[config.mk]
export PLATFORM = ihp-sg13g2
export DESIGN_NAME = uart_tx
export DESIGN_NICKNAME = d
export VERILOG_FILES = /design/src/rtl/uart_pkg.sv /design/src/rtl/uart_tx.sv
export SDC_FILE = /design/constraint.sdc
export NUM_CORES = 1
export LEC_CHECK = 0
export BUFFER_PORTS_ARGS = -buffer_cell sg13g2_buf_2
export CORE_MARGIN = 35
export CORE_UTILIZATION = 56
export DETAILED_ROUTE_END_ITERATION = 8
export GPL_TIMING_DRIVEN = 0
export HOLD_SLACK_MARGIN = 0.02
export PLACE_DENSITY = 0.79
export SYNTH_ARGS = -nofsm -noshare
export SYNTH_HDL_FRONTEND = slang
export SYNTH_SLANG_ARGS = --single-unit
export TNS_END_PERCENT = 100
[constraint.sdc]
create_clock -name clock -period 1.3 [get_ports clock]
set_input_delay 0.325 -clock clock [delete_from_list [all_inputs] [get_ports clock]]
set_output_delay 0.325 -clock clock [all_outputs]
set_load 0.03 [all_outputs]
[src/rtl/uart_pkg.sv]
// Shared types and constants for the UART transmitter.
package uart_pkg;

   typedef enum logic [2:0] {
      StIdle,
      StStart,
      StData,
      StParity,
      StStop
   } uart_state_e;

   localparam logic UART_IDLE_LEVEL  = 1'b1;
   localparam logic UART_START_LEVEL = 1'b0;

   // Bit periods per frame: start + data + optional parity + stop.
   function automatic int unsigned uart_frame_len(input int unsigned data_bits,
                                                  input int unsigned stop_bits,
                                                  input bit          parity);
      return 1 + data_bits + (parity ? 1 : 0) + stop_bits;
   endfunction

endpackage

[src/rtl/uart_tx.sv]
// UART transmitter: one-entry holding register feeding a baud-tick driven shift engine.
// Define UART_TX_PARITY_EN to insert a parity bit (sense set by PARITY_ODD) after the data bits.
module uart_tx
   import uart_pkg::*;
#(
   parameter int unsigned DATA_BITS  = 8,
   parameter int unsigned STOP_BITS  = 1,
   parameter int unsigned PARITY_ODD = 0
) (
   input  logic                 clock,
   input  logic                 reset,
   input  logic                 baud_tick,
   input  logic [DATA_BITS-1:0] tx_data,
   input  logic                 tx_valid,
   output logic                 tx_ready,
   output logic                 tx,
   output logic                 tx_busy
);

   if (DATA_BITS < 5 || DATA_BITS > 8 || STOP_BITS < 1 || STOP_BITS > 2 || PARITY_ODD > 1)
   begin : gen_param_check
      $error("uart_tx: illegal parameter combination");
   end

   localparam logic [2:0] LastData = 3'(DATA_BITS - 1);
   localparam logic [2:0] LastStop = 3'(STOP_BITS - 1);

   uart_state_e          state_q, state_d;
   logic [DATA_BITS-1:0] hold_q, hold_d;
   logic                 hold_valid_q, hold_valid_d;
   logic [DATA_BITS-1:0] shift_q, shift_d;
   logic [2:0]           cnt_q, cnt_d;
   logic                 tx_q, tx_d;
   logic                 accept;
   logic                 load;
`ifdef UART_TX_PARITY_EN
   logic                 par_q, par_d;
`endif

   assign accept   = tx_valid && !hold_valid_q;
   assign tx_ready = !hold_valid_q;
   assign tx       = tx_q;
   assign tx_busy  = (state_q != StIdle) || hold_valid_q;

   always_comb begin
      state_d      = state_q;
      hold_d       = hold_q;
      hold_valid_d = hold_valid_q;
      shift_d      = shift_q;
      cnt_d        = cnt_q;
      tx_d         = tx_q;
      load         = 1'b0;
`ifdef UART_TX_PARITY_EN
      par_d        = par_q;
`endif

      unique case (state_q)
         StIdle: begin
            if (baud_tick && hold_valid_q) begin
               load = 1'b1;
            end
         end
         StStart: begin
            if (baud_tick) begin
               state_d = StData;
               tx_d    = shift_q[0];
            end
         end
         StData: begin
            if (baud_tick) begin
               if (cnt_q == LastData) begin
                  cnt_d   = '0;
`ifdef UART_TX_PARITY_EN
                  state_d = StParity;
                  tx_d    = par_q;
`else
                  state_d = StStop;
                  tx_d    = UART_IDLE_LEVEL;
`endif
               end else begin
                  cnt_d   = cnt_q + 3'd1;
                  shift_d = shift_q >> 1;
                  tx_d    = shift_q[1];
               end
            end
         end
`ifdef UART_TX_PARITY_EN
         StParity: begin
            if (baud_tick) begin
               state_d = StStop;
               tx_d    = UART_IDLE_LEVEL;
            end
         end
`endif
         StStop: begin
            if (baud_tick) begin
               if (cnt_q == LastStop) begin
                  cnt_d = '0;
                  // A waiting byte starts its frame immediately, with no idle bit.
                  if (hold_valid_q) begin
                     load = 1'b1;
                  end else begin
                     state_d = StIdle;
                     tx_d    = UART_IDLE_LEVEL;
                  end
               end else begin
                  cnt_d = cnt_q + 3'd1;
               end
            end
         end
         default: state_d = StIdle;
      endcase

      if (load) begin
         shift_d = hold_q;
         state_d = StStart;
         tx_d    = UART_START_LEVEL;
         cnt_d   = '0;
`ifdef UART_TX_PARITY_EN
         par_d   = (^hold_q) ^ PARITY_ODD[0];
`endif
      end

      hold_valid_d = (hold_valid_q && !load) || accept;
      if (accept) begin
         hold_d = tx_data;
      end
   end

   always_ff @(posedge clock) begin
      if (reset) begin
         state_q      <= StIdle;
         hold_q       <= '0;
         hold_valid_q <= 1'b0;
         shift_q      <= '0;
         cnt_q        <= '0;
         tx_q         <= UART_IDLE_LEVEL;
`ifdef UART_TX_PARITY_EN
         par_q        <= 1'b0;
`endif
      end else begin
         state_q      <= state_d;
         hold_q       <= hold_d;
         hold_valid_q <= hold_valid_d;
         shift_q      <= shift_d;
         cnt_q        <= cnt_d;
         tx_q         <= tx_d;
`ifdef UART_TX_PARITY_EN
         par_q        <= par_d;
`endif
      end
   end

endmodule

=== After elaboration in Yosys (flattened, before gate mapping) ===
Index checks and enable logic that the tools add are counted.

* Word-level logic and storage cells: 77
* Register bits after elaboration: 24

* Reduce and logical (&&, ||, !) cells: 20
* Equal/unequal tests: 18
* Bitwise logic cells: 1
* Multiplexer cells: 30
* Add/sub/neg operators: 1

{| class="wikitable"
|+ Operators with widths
! operator !! number
|-
| $mux 8 || 4
|-
| $mux 3 || 10
|-
| $ne 3x3->1 const B || 6
|-
| $ne 2x2->1 const B || 8
|-
| $reduce_and 7->1 || 2
|-
| $mux 1 || 12
|-
| $pmux 3 s4 || 1
|-
| $eq 3x3->1 const B || 2
|-
| $logic_not 3->1 || 2
|-
| $pmux 3 s2 || 1
|-
| $reduce_and 3->1 || 2
|-
| $reduce_and 6->1 || 1
|-
| $reduce_bool 2->1 || 3
|-
| $reduce_bool 4->1 || 1
|-
| $add 3x1->3 const B || 1
|-
| $eq 3x1->1 const B || 1
|-
| $eq 3x2->1 const B || 1
|-
| $logic_and 1x1->1 || 3
|-
| $pmux 1 s3 || 1
|-
| $reduce_bool 3->1 || 1
|-
| $logic_not 1->1 || 2
|-
| $logic_or 1x1->1 || 2
|-
| $pmux 1 s2 || 1
|-
| $reduce_or 2->1 || 1
|-
| $not 1->1 || 1
|}

=== Depth between registers and ports, before layout ===
Gate-level depths: netlist of the first run.

* Word-level depth: 7
* Gate-level depth with buffers: 7

=== Worst setup path before layout of the first run ===
OpenSTA, ideal clock, no wires.

* Path kind: register to register
* From: register state_q[1]
* To: register shift_q[0]
* Cell stages (with the launch flop): 8
* Required time: 1.183 ns
* Setup slack: 0.213 ns
* Data arrival time: 0.970 ns
* Cell sequence: dfrbpq_1 > buf_16 > nor2b_2 > and4_1 > buf_8 > mux2_1 > mux2_1 > and2_1

* Longest elaborated chain between the ends: 4
* Elaborated cells on any way between the ends: 9

{| class="wikitable"
|+ Ends and longest elaborated chain
! item !! RTL line !! text
|-
| start, declared || uart_tx.sv:28 || <nowiki>uart_state_e state_q, state_d;</nowiki>
|-
| start signal, assigned || uart_tx.sv:132 || <nowiki>state_q <= StIdle;</nowiki>
|-
| start signal, assigned || uart_tx.sv:142 || <nowiki>state_q <= state_d;</nowiki>
|-
| $eq 3x3->1 or $logic_not 3->1 (tied branches) || uart_tx.sv:57 || <nowiki>unique case (state_q)</nowiki>
|-
| $pmux 1 s2 || uart_tx.sv:57 ||
|-
| $ne 2x2->1 (no source line) or $reduce_bool 2->1 (tied branches) || n/a ||
|-
| $reduce_and 3->1 (no source line) || n/a ||
|-
| end signal, assigned || uart_tx.sv:145 || <nowiki>shift_q <= shift_d;</nowiki>
|-
| end, declared || uart_tx.sv:31 || <nowiki>logic [DATA_BITS-1:0] shift_q, shift_d;</nowiki>
|}

Parallel ways exist; a longest one is shown, timed or not.
A chain may end at the register's enable or synchronous reset.

=== Final worst setup path of the first run ===
* From: register state_q[1]
* To: register shift_q[4]

Same word-level chain as after synthesis.

==> metrics.txt, run 1 <==
1st-iter DRT viols 90; Non-Filler Instances 183; Critical path buffers and inverters 5; final count of hold timing violations 0; largest stage delay on the critical path 0.21 ns; largest net degree at the start of global routing 9; vias in the first global route 1,004; synthesized area 2270 µm²; synth warn 1; htree depth 2; HPWL Detailed 3290 µm; sequential power share 73.3%; Hold WC Path Type in2reg; DR WL/cell 22.8 µm; max_slew headroom 86.3%; # rows 16; P&R area growth vs syn 18.0%; P_sw 0.000247 W; clock latency on the worst-skew pair 0.20 ns; Residual DRC 0; Top Ports 15; remaining antenna violation count 0; register area share after synthesis 51.8%; Clock Root Buffer buf_2; CTS Sinks 24; nets 197; placed insts 178; crit path cell chain buf_16, buf_4, nor4_2, and2_1, buf_4, buf_8, buf_4, a22oi_1, a21oi_1; CP endpoint kind flip-flop; initial antenna violation count 0; clk buf depth 2; Worst Clk Skew 0.00340 ns; die area 17,900 µm²; WL Metal2 2290 µm; total power 0.00142 W; combinational fraction of design power 10.9%; clock-pin slew on the worst setup and hold paths 0.07 ns; DP Worst Slack -0.170 ns; CTS Buf Count 5; synth unique cells 31; # diodes 0; Leak 82.8 nW; Initial Utilization 59.3%; crit path kind reg2reg; sw frac 17.5%; register-to-register setup slack 0.06 ns; Worst-Margin Slew 0.344 ns; crit share post-route 95.4%; most used cell, CP buf_4; first-pass GRT wire length 6270 µm; cells after synthesis 136; ratio of cells with drive above 1 in the final layout 18.6%; internal power 0.00117 W; WP data required 1.38 ns; Setup crit start kind flip-flop; final setup margin 0.0592 ns; clock share of power 15.8%; Metal4 WL post-DR 188 µm; Slowest cell on crit path dfrbpq_2; syn avg cell area 16.7 µm²; WP data arrival 1.32 ns; routed wl Metal3 1700 µm; minimum clock period after layout 1.24 ns; total core area 3830 µm²; TAP cells 0; crit path max fanout 8; f_max 0.806 GHz; status complete, no violations; setup violators final 0; FF+latch count, synth 24; grt total ovfl 0; GRT Total Usage 3.12%; Top delay family on crit path buffers and inverters; die span in x 134 µm; maxcap violations 0; final slew viol count 0; DR pass1 iterations 4; via count 1,068; Post-Route WL 4180 µm; pwr/cell area 528 nW/µm²; CTS tree built; port bufs 14; Max rail drop VDD 4.75 mV; RePlAce Congestion 0.470; Die Ht 134 µm; vias per cell 5.84; max-fanout violation count 0
sequential cells by signal, summed over array words and instances (netlist names):
name and count:
tx 1, hold_q 8, hold_valid_q 1, cnt_q 3
state_q 3, shift_q 8
through the flow:
stage               TNS, ns  hold WS, ns  instance area, µm²  util [%]
finish                    0        0.284                2680      69.9
global route        -0.0143        0.255                2680      69.9
CTS                       0        0.268                2650      69.2
detailed placement   -0.940        0.291                2600      67.9
global placement          0        0.289                2570      67.0
floorplan                 0        0.278                2440         -
layer usage:
metal | vias up | track usage, % | share of wire (%)
Metal1 | 556 | - | -
Metal2 | 478 | 8.52 | 55
Metal3 | 34 | 4.41 | 41
Metal4 | 0 | 0 | 4.5
Metal5 | - | 0 | 0
power groups by stage:
stage,registers [W],logic (W),clock network [W]
after floorplan,0.00105,0.0000975,0
after global placement,0.00105,0.000138,0
after detailed placement,0.00106,0.000146,0
after CTS,0.00104,0.000148,0.000231
after global routing,0.00104,0.000168,0.000255
final,0.00104,0.000155,0.000223
Yosys cell counts:
master | count | area, µm²
and4_1 | 1 | 14.5
buf_2 | 2 | 18.1
nor4_1 | 3 | 32.7
dfrbpq_1 | 24 | 1180
nor2b_1 | 3 | 27.2
a21oi_2 | 1 | 14.5
or4_1 | 1 | 14.5
buf_8 | 2 | 47.2
and2_1 | 3 | 27.2
nand2b_1 | 2 | 18.1
nor2_1 | 9 | 65.3
a21oi_1 | 19 | 172
nand3_1 | 2 | 18.1
xor2_1 | 2 | 29.0
buf_1 | 2 | 14.5
or2_1 | 1 | 9.07
nand2_1 | 25 | 181
nor3_2 | 1 | 16.3
buf_16 | 1 | 45.4
inv_1 | 6 | 32.7
xnor2_1 | 1 | 14.5
nor4_2 | 1 | 21.8
nand4_1 | 1 | 10.9
o21ai_1 | 3 | 27.2
nor3_1 | 6 | 54.4
mux2_1 | 2 | 36.3
nor2b_2 | 1 | 12.7
a22oi_1 | 8 | 86.8
and3_1 | 1 | 12.7
a21o_1 | 1 | 12.7
tiehi | 1 | 7.26
path summary, 6_finish.rpt:
| kind | from | to | cells after the start |
|---|---|---|---|
| hold / removal | reset | cnt_q[0] | 2 |
| setup reg to reg | state_q[1] | shift_q[4] | 9 |
| setup / recovery | state_q[1] | shift_q[4] | 9 |
| hold reg to reg | hold_q[1] | hold_q[1] | 2 |
what timing repair did:
action                                  4_1_cts  5_1_grt
resized for setup                             3        7
endpoints found under the hold margin         0        0
endpoints found under the setup margin       10        7
setup buffers                                 0        0
gates cloned                                  0        0
hold buffers                                  0        0
pin swaps                                     1        2
logic make-up (layout without fill, tap and decap cells):
| group | after synthesis | count (layout) | share of synthesized area [%] |
|---|---|---|---|
| xor gates and xnor gates | 3 | 3 | 1.92 |
| other | 1 | 24 | 0.320 |
| DFF | 24 | 24 | 51.8 |
| buffers and inverters | 13 | 37 | 6.95 |
| muxes | 2 | 2 | 1.60 |
| AOI/OAI and AO/OA | 32 | 32 | 13.8 |
| and+or+nand+nor | 61 | 61 | 23.6 |
final cells by class:
class	count	area, µm²
tie cells	24	174
plain buffers	7	131
multi-input cells	98	931
fillers	198	1150
flip-flops and latches	24	1180
clock buffers	5	45.4
inverters	6	32.7
repair buffers	19	185
cell usage in the layout, fill, tap and decap left out, types with 4 or more instances in the layout:
cell      instances
nor3_1            6
nor2_1            9
buf_2            20
dfrbpq_1         21
inv_1             6
buf_4             4
a21oi_1          19
buf_1             4
nand2_1          25
a22oi_1           8
tiehi            24
Power figures use the tool's default switching activity.
==> run 2: changes to the inputs <==
Settings changed: PLACE_DENSITY 0.79 to unset, PLACE_DENSITY_LB_ADDON set to 0.2.
==> metrics.txt, run 2 (synthesis results as in run 1) <==
status complete, no violations; postcts setup bufs 0 (unchanged); RSZ-0062 raised after global routing false; # rows 16 (unchanged); port bufs 14 (unchanged); HPWL Detailed 3360 µm (+2.2%); Worst-Margin Slew 0.370 ns (+0.0264 ns); Critical Path End shift_q[5]; DR pass1 iterations 4 (unchanged); total power 0.00141 W (-0.29%); DR WL/cell 23.3 µm (+1.8%); largest net degree at the start of global routing 9 (unchanged); f_max 0.801 GHz (-0.64%); P&R area growth vs syn 17.9% (about the same); die span in x 134 µm (unchanged); nets 197 (unchanged); final slew viol count 0 (unchanged); vias per cell 5.86 (+0.37%); CTS Hold Buffers Added 0 (unchanged); Setup crit start kind flip-flop; R2R cell count 9 (unchanged); pwr/cell area 527 nW/µm² (-0.22%); CP endpoint kind flip-flop; WP data arrival 1.32 ns (about the same); clk buf depth 2 (unchanged); register-to-register setup slack 0.05 ns (about the same); via count 1,072 (+0.37%); Clock Root Buffer buf_2; grt total ovfl 0 (unchanged); Post-Route WL 4260 µm (+1.8%); minimum clock period after layout 1.25 ns (+0.00804 ns); max-fanout violation count 0 (unchanged); Worst Clk Skew 0.0102 ns (+0.00682 ns); die area 17,900 µm² (unchanged); maxcap violations 0 (unchanged); Critical R2R Capture shift_q[5]; htree depth 2 (unchanged); TAP cells 0 (unchanged); Residual DRC 0 (unchanged); CTS tree built; Initial Utilization 59.3% (unchanged); final count of hold timing violations 0 (unchanged); leading cell type in the layout, fill and taps excluded nand2_1; clock latency on the worst-skew pair 0.20 ns (about the same); Max rail drop VDD 4.49 mV (-5.4%); crit path max fanout 8 (unchanged); first-pass GRT wire length 6600 µm (+5.2%); Die Ht 134 µm (unchanged); crit share post-route 96.1% (+0.62 points); hold_sp reset; ratio of cells with drive above 1 in the final layout 18.0% (-0.55 points); r2r startpoint state_q[1]; total core area 3830 µm² (unchanged); CTS Buf Count 5 (unchanged); RePlAce Congestion 0.472 (+0.49%); CP Launch Point state_q[1]; 1st-iter DRT viols 52 (-42%); GRT Total Usage 3.27% (+0.15 points); setup TNS 0 ns (unchanged); vias in the first global route 1,031 (+2.7%); CTS Sinks 24 (unchanged); # diodes 0 (unchanged); commonest cells after routing, fill and taps aside nand2_1 (25), tiehi (24), dfrbpq_1 (22), buf_2 (20), a21oi_1 (19); initial antenna violation count 0 (unchanged); Top Ports 15 (unchanged); remaining antenna violation count 0 (unchanged); WP data required 1.37 ns (about the same); Hold WC Path Type in2reg; max_slew headroom 85.2% (-1.1 points); Leak 85.5 nW (+3.3%); setup violators final 0 (unchanged); Regs by FF count hold_q: 8 flops, shift_q: 8 flops; clock-pin slew on the worst setup and hold paths 0.07 ns (about the same); crit path kind reg2reg
==> run 2: changes by cell type in the layout (fill, tap and decap cells not counted) <==
cell | previous run | this run
dfrbpq_1 | 21 | 22
dfrbpq_2 | 3 | 2
==> run 2: what timing repair did <==
item | 4_1_cts | 5_1_grt
gates resized for setup | 4 | 5
pin swaps | 1 | 2
endpoints found under the setup margin | 10 | 6
==> run 2: area by class of cell <==
cell class | instances | area (µm²)
Tie cell | 24 | 174
Clock buffer | 5 | 45.4
Multi-Input combinational cell | 98 | 931
Inverter | 6 | 32.7
Fill cell | 192 | 1150
Sequential cell | 24 | 1180
Timing Repair Buffer | 19 | 185
Buffer | 7 | 131
==> run 2: worst min-delay path by stage <==
stage                     depth (start not counted)        end  slack, ns
after floorplan                                   2  hold_q[0]       0.28
after global placement                            2  hold_q[7]       0.29
after detailed placement                          2  hold_q[6]       0.29
after CTS                                         2   cnt_q[0]       0.28
after global routing                              2   cnt_q[0]       0.27
final                                             2   cnt_q[0]       0.29
==> run 2: power breakdown <==
part | internal (W) | switching, W
logic | 0.0000653 | 0.0000865
registers | 0.00102 | 0.0000136
clock network | 0.0000771 | 0.000145
total | 0.00117 | 0.000245
==> run 2: critical path, cell delays in order, from the launching register on <==
cell,delay (ns)
dfrbpq_2,0.22
buf_16,0.08
buf_4,0.09
nor4_2,0.17
and2_1,0.13
buf_4,0.11
buf_8,0.08
buf_4,0.10
a22oi_1,0.08
a21oi_1,0.08
==> run 2: metrics by stage <==
step	utilization [%]	area (µm²)	hold WS, ns	worst slack, ns	instances
finish	69.9	2680	0.290	0.0512	183
global route	69.9	2680	0.269	0.00740	183
CTS	69.3	2650	0.279	0.0213	183
detailed placement	67.9	2600	0.294	-0.189	178
global placement	67.0	2570	0.288	0.0531	173
floorplan	-	2440	0.278	0.213	159
==> run 2: per-layer routing <==
metal / global-route usage, % / routed length [µm] / up-vias
Metal1: - / - / 557
Metal2: 9.38 / 2440 / 475
Metal4: 0.126 / 221 / 0
Metal3: 4.17 / 1590 / 40
Metal5: 0 / 0 / -
==> run 3: changes to the inputs <==
--- a/config.mk
+++ b/config.mk
@@ -13,2 +13,3 @@
 export HOLD_SLACK_MARGIN = 0.02
+export MAX_ROUTING_LAYER = Metal4
 export PLACE_DENSITY_LB_ADDON = 0.2
--- a/constraint.sdc
+++ b/constraint.sdc
@@ -3,2 +3,2 @@
 set_output_delay 0.325 -clock clock [all_outputs]
-set_load 0.03 [all_outputs]
+set_load 0.05 [all_outputs]
==> metrics.txt, run 3 (synthesis results as in run 1) <==
status complete, no violations; Critical R2R Capture shift_q[6]; Leak 85.0 nW (-0.61%); crit path max fanout 8 (unchanged); Metal4 WL post-DR 274 µm (+24%); r2r startpoint state_q[1]; maxcap violations 0 (unchanged); Setup crit start kind flip-flop; fillers 190 (-1.0%); Worst-Margin Slew 0.368 ns (-0.00256 ns); CTS Sinks 24 (unchanged); final slew viol count 0 (unchanged); sequential power share 72.9% (-0.6 points); setup violators final 0 (unchanged); Residual DRC 0 (unchanged); crit path kind reg2reg; Initial Utilization 59.3% (unchanged); initial antenna violation count 0 (unchanged); f_max 0.797 GHz (-0.52%); CP endpoint kind flip-flop; crit share post-route 96.6% (+0.50 points); setup TNS 0 ns (unchanged); P&R area growth vs syn 18.5%; clock latency on the worst-skew pair 0.20 ns (about the same); via count 1,095 (+2.1%); routed wl Metal3 1610 µm (+1.1%); hold_sp tx_data[1]; DR pass1 iterations 4 (unchanged); WP data required 1.37 ns (about the same); port bufs 14 (unchanged); clock-pin slew on the worst setup and hold paths 0.07 ns (about the same); DR WL/cell 23.4 µm (+0.44%); Worst Clk Skew 0.0121 ns (+0.00186 ns); Top Ports 15 (unchanged); max_slew headroom 85.3% (+0.10 points); ratio of cells with drive above 1 in the final layout 17.9% (-0.098 points); WL Metal2 2410 µm (-1.2%); first-pass GRT wire length 6610 µm (+0.21%); register-to-register setup slack 0.04 ns (about the same); Hold WC Path Type in2reg; combinational fraction of design power 11.4% (+0.6 points); vias per cell 5.95 (+1.6%); htree depth 2 (unchanged); total core area 3830 µm² (unchanged); HPWL Detailed 3360 µm (unchanged); Hold Path Depth 3 (+1); clk buf depth 2 (unchanged); pwr/cell area 529 nW/µm² (+0.37%); GRT Total Usage 4.51% (+1.2 points); Die Ht 134 µm (unchanged); Regs by FF count hold_q: 8 flops, shift_q: 8 flops; RePlAce Congestion 0.580 (+23%); clock share of power 15.7% (about the same); remaining antenna violation count 0 (unchanged); Clock Root Buffer buf_2; # diodes 0 (unchanged); multi-input combinational cell area 931 µm² (unchanged); Min-Delay Endpoint hold_q[1]; sw frac 17.9% (+0.55 points); max-fanout violation count 0 (unchanged); Post-Route WL 4300 µm (+0.99%); nets 198 (+0.51%); largest net degree at the start of global routing 9 (unchanged); grt total ovfl 0 (unchanged); final count of hold timing violations 0 (unchanged); 1st-iter DRT viols 63 (+21%); Max rail drop VDD 4.51 mV (+0.32%); CTS tree built; vias in the first global route 1,037 (+0.58%); # rows 16 (unchanged); internal power 0.00117 W (+0.18%); CTS Buf Count 5 (unchanged); total power 0.00142 W (+0.85%); minimum clock period after layout 1.26 ns (+0.00647 ns); R2R cell count 9 (unchanged); TAP cells 0 (unchanged); WP data arrival 1.32 ns (about the same); P_sw 0.000255 W (+4.0%); RSZ-0062 raised after global routing false; sequential cell area 1180 µm² (unchanged); die area 17,900 µm² (unchanged); leading cell type in the layout, fill and taps excluded nand2_1; commonest cells after routing, fill and taps aside nand2_1 (25), tiehi (24), dfrbpq_1 (22), buf_2 (19), a21oi_1 (19); die span in x 134 µm (unchanged)
==> run 3: changes by cell type in the layout (fill, tap and decap cells not counted) <==
cell   previous run  this run
buf_4             4         5
buf_2            20        19
buf_1             4         5
==> run 3: worst max-delay path, stage by stage (launching register included) <==
cell	delay (ns)
dfrbpq_2	0.22
buf_16	0.07
buf_4	0.09
nor4_2	0.17
and2_1	0.13
buf_4	0.11
buf_8	0.08
buf_4	0.10
a22oi_1	0.08
a21oi_1	0.07
==> run 3: layout make-up <==
cell class,instances,area share (%)
buffer,7,4.86
inverter,6,1.21
multi-input combinational,98,34.6
clock buffer,5,1.69
sequential,24,43.8
timing repair buffer,20,7.35
tie,24,6.47
==> run 3: power by group through the flow <==
stage	clock network [W]	logic [W]	registers, W
after global placement	0	0.000145	0.00105
final	0.000224	0.000162	0.00104
after CTS	0.000230	0.000156	0.00104
after floorplan	0	0.000103	0.00106
after detailed placement	0	0.000153	0.00106
after global routing	0.000248	0.000176	0.00104
==> run 3: worst max-delay path by stage <==
stage / from / endpoint / depth (start not counted)
after global placement: baud_tick / shift_q[4] / 8
after detailed placement: baud_tick / shift_q[5] / 9
final: state_q[1] / shift_q[6] / 9
after floorplan: hold_valid_q / shift_q[0] / 6
after global routing: state_q[1] / shift_q[6] / 9
after CTS: state_q[2] / tx_busy / 4
==> run 3: stage by stage <==
| stage | worst slack [ns] | utilization [%] | std cells | instance area (µm²) | hold WS [ns] |
|---|---|---|---|---|---|
| 3_3_place_gp | 0.0531 | 67.0 | 173 | 2570 | 0.288 |
| 3_5_place_dp | -0.189 | 67.9 | 178 | 2600 | 0.294 |
| 2_1_floorplan | 0.201 | - | 159 | 2440 | 0.278 |
| 6_report | 0.0447 | 70.2 | 184 | 2690 | 0.289 |
| 4_1_cts | 0.0155 | 69.3 | 183 | 2650 | 0.279 |
| 5_1_grt | 0.0130 | 70.2 | 184 | 2690 | 0.269 |
==> run 3: metal layers <==
metal / vias to the layer above / global-route usage, % / part of all wire (%)
Metal3: 57 / 4.11 / 37
Metal4: 0 / 0.226 / 6.4
Metal2: 478 / 9.30 / 56
Metal1: 560 / - / -
Metal5: - / - / 0
==> run 3: what timing repair did <==
action                     4_1_cts  5_1_grt
hold buffers                     0        0
pin swaps                        1        2
resized for setup                4        6
setup endpoints to repair       10        6
setup buffers                    0        1
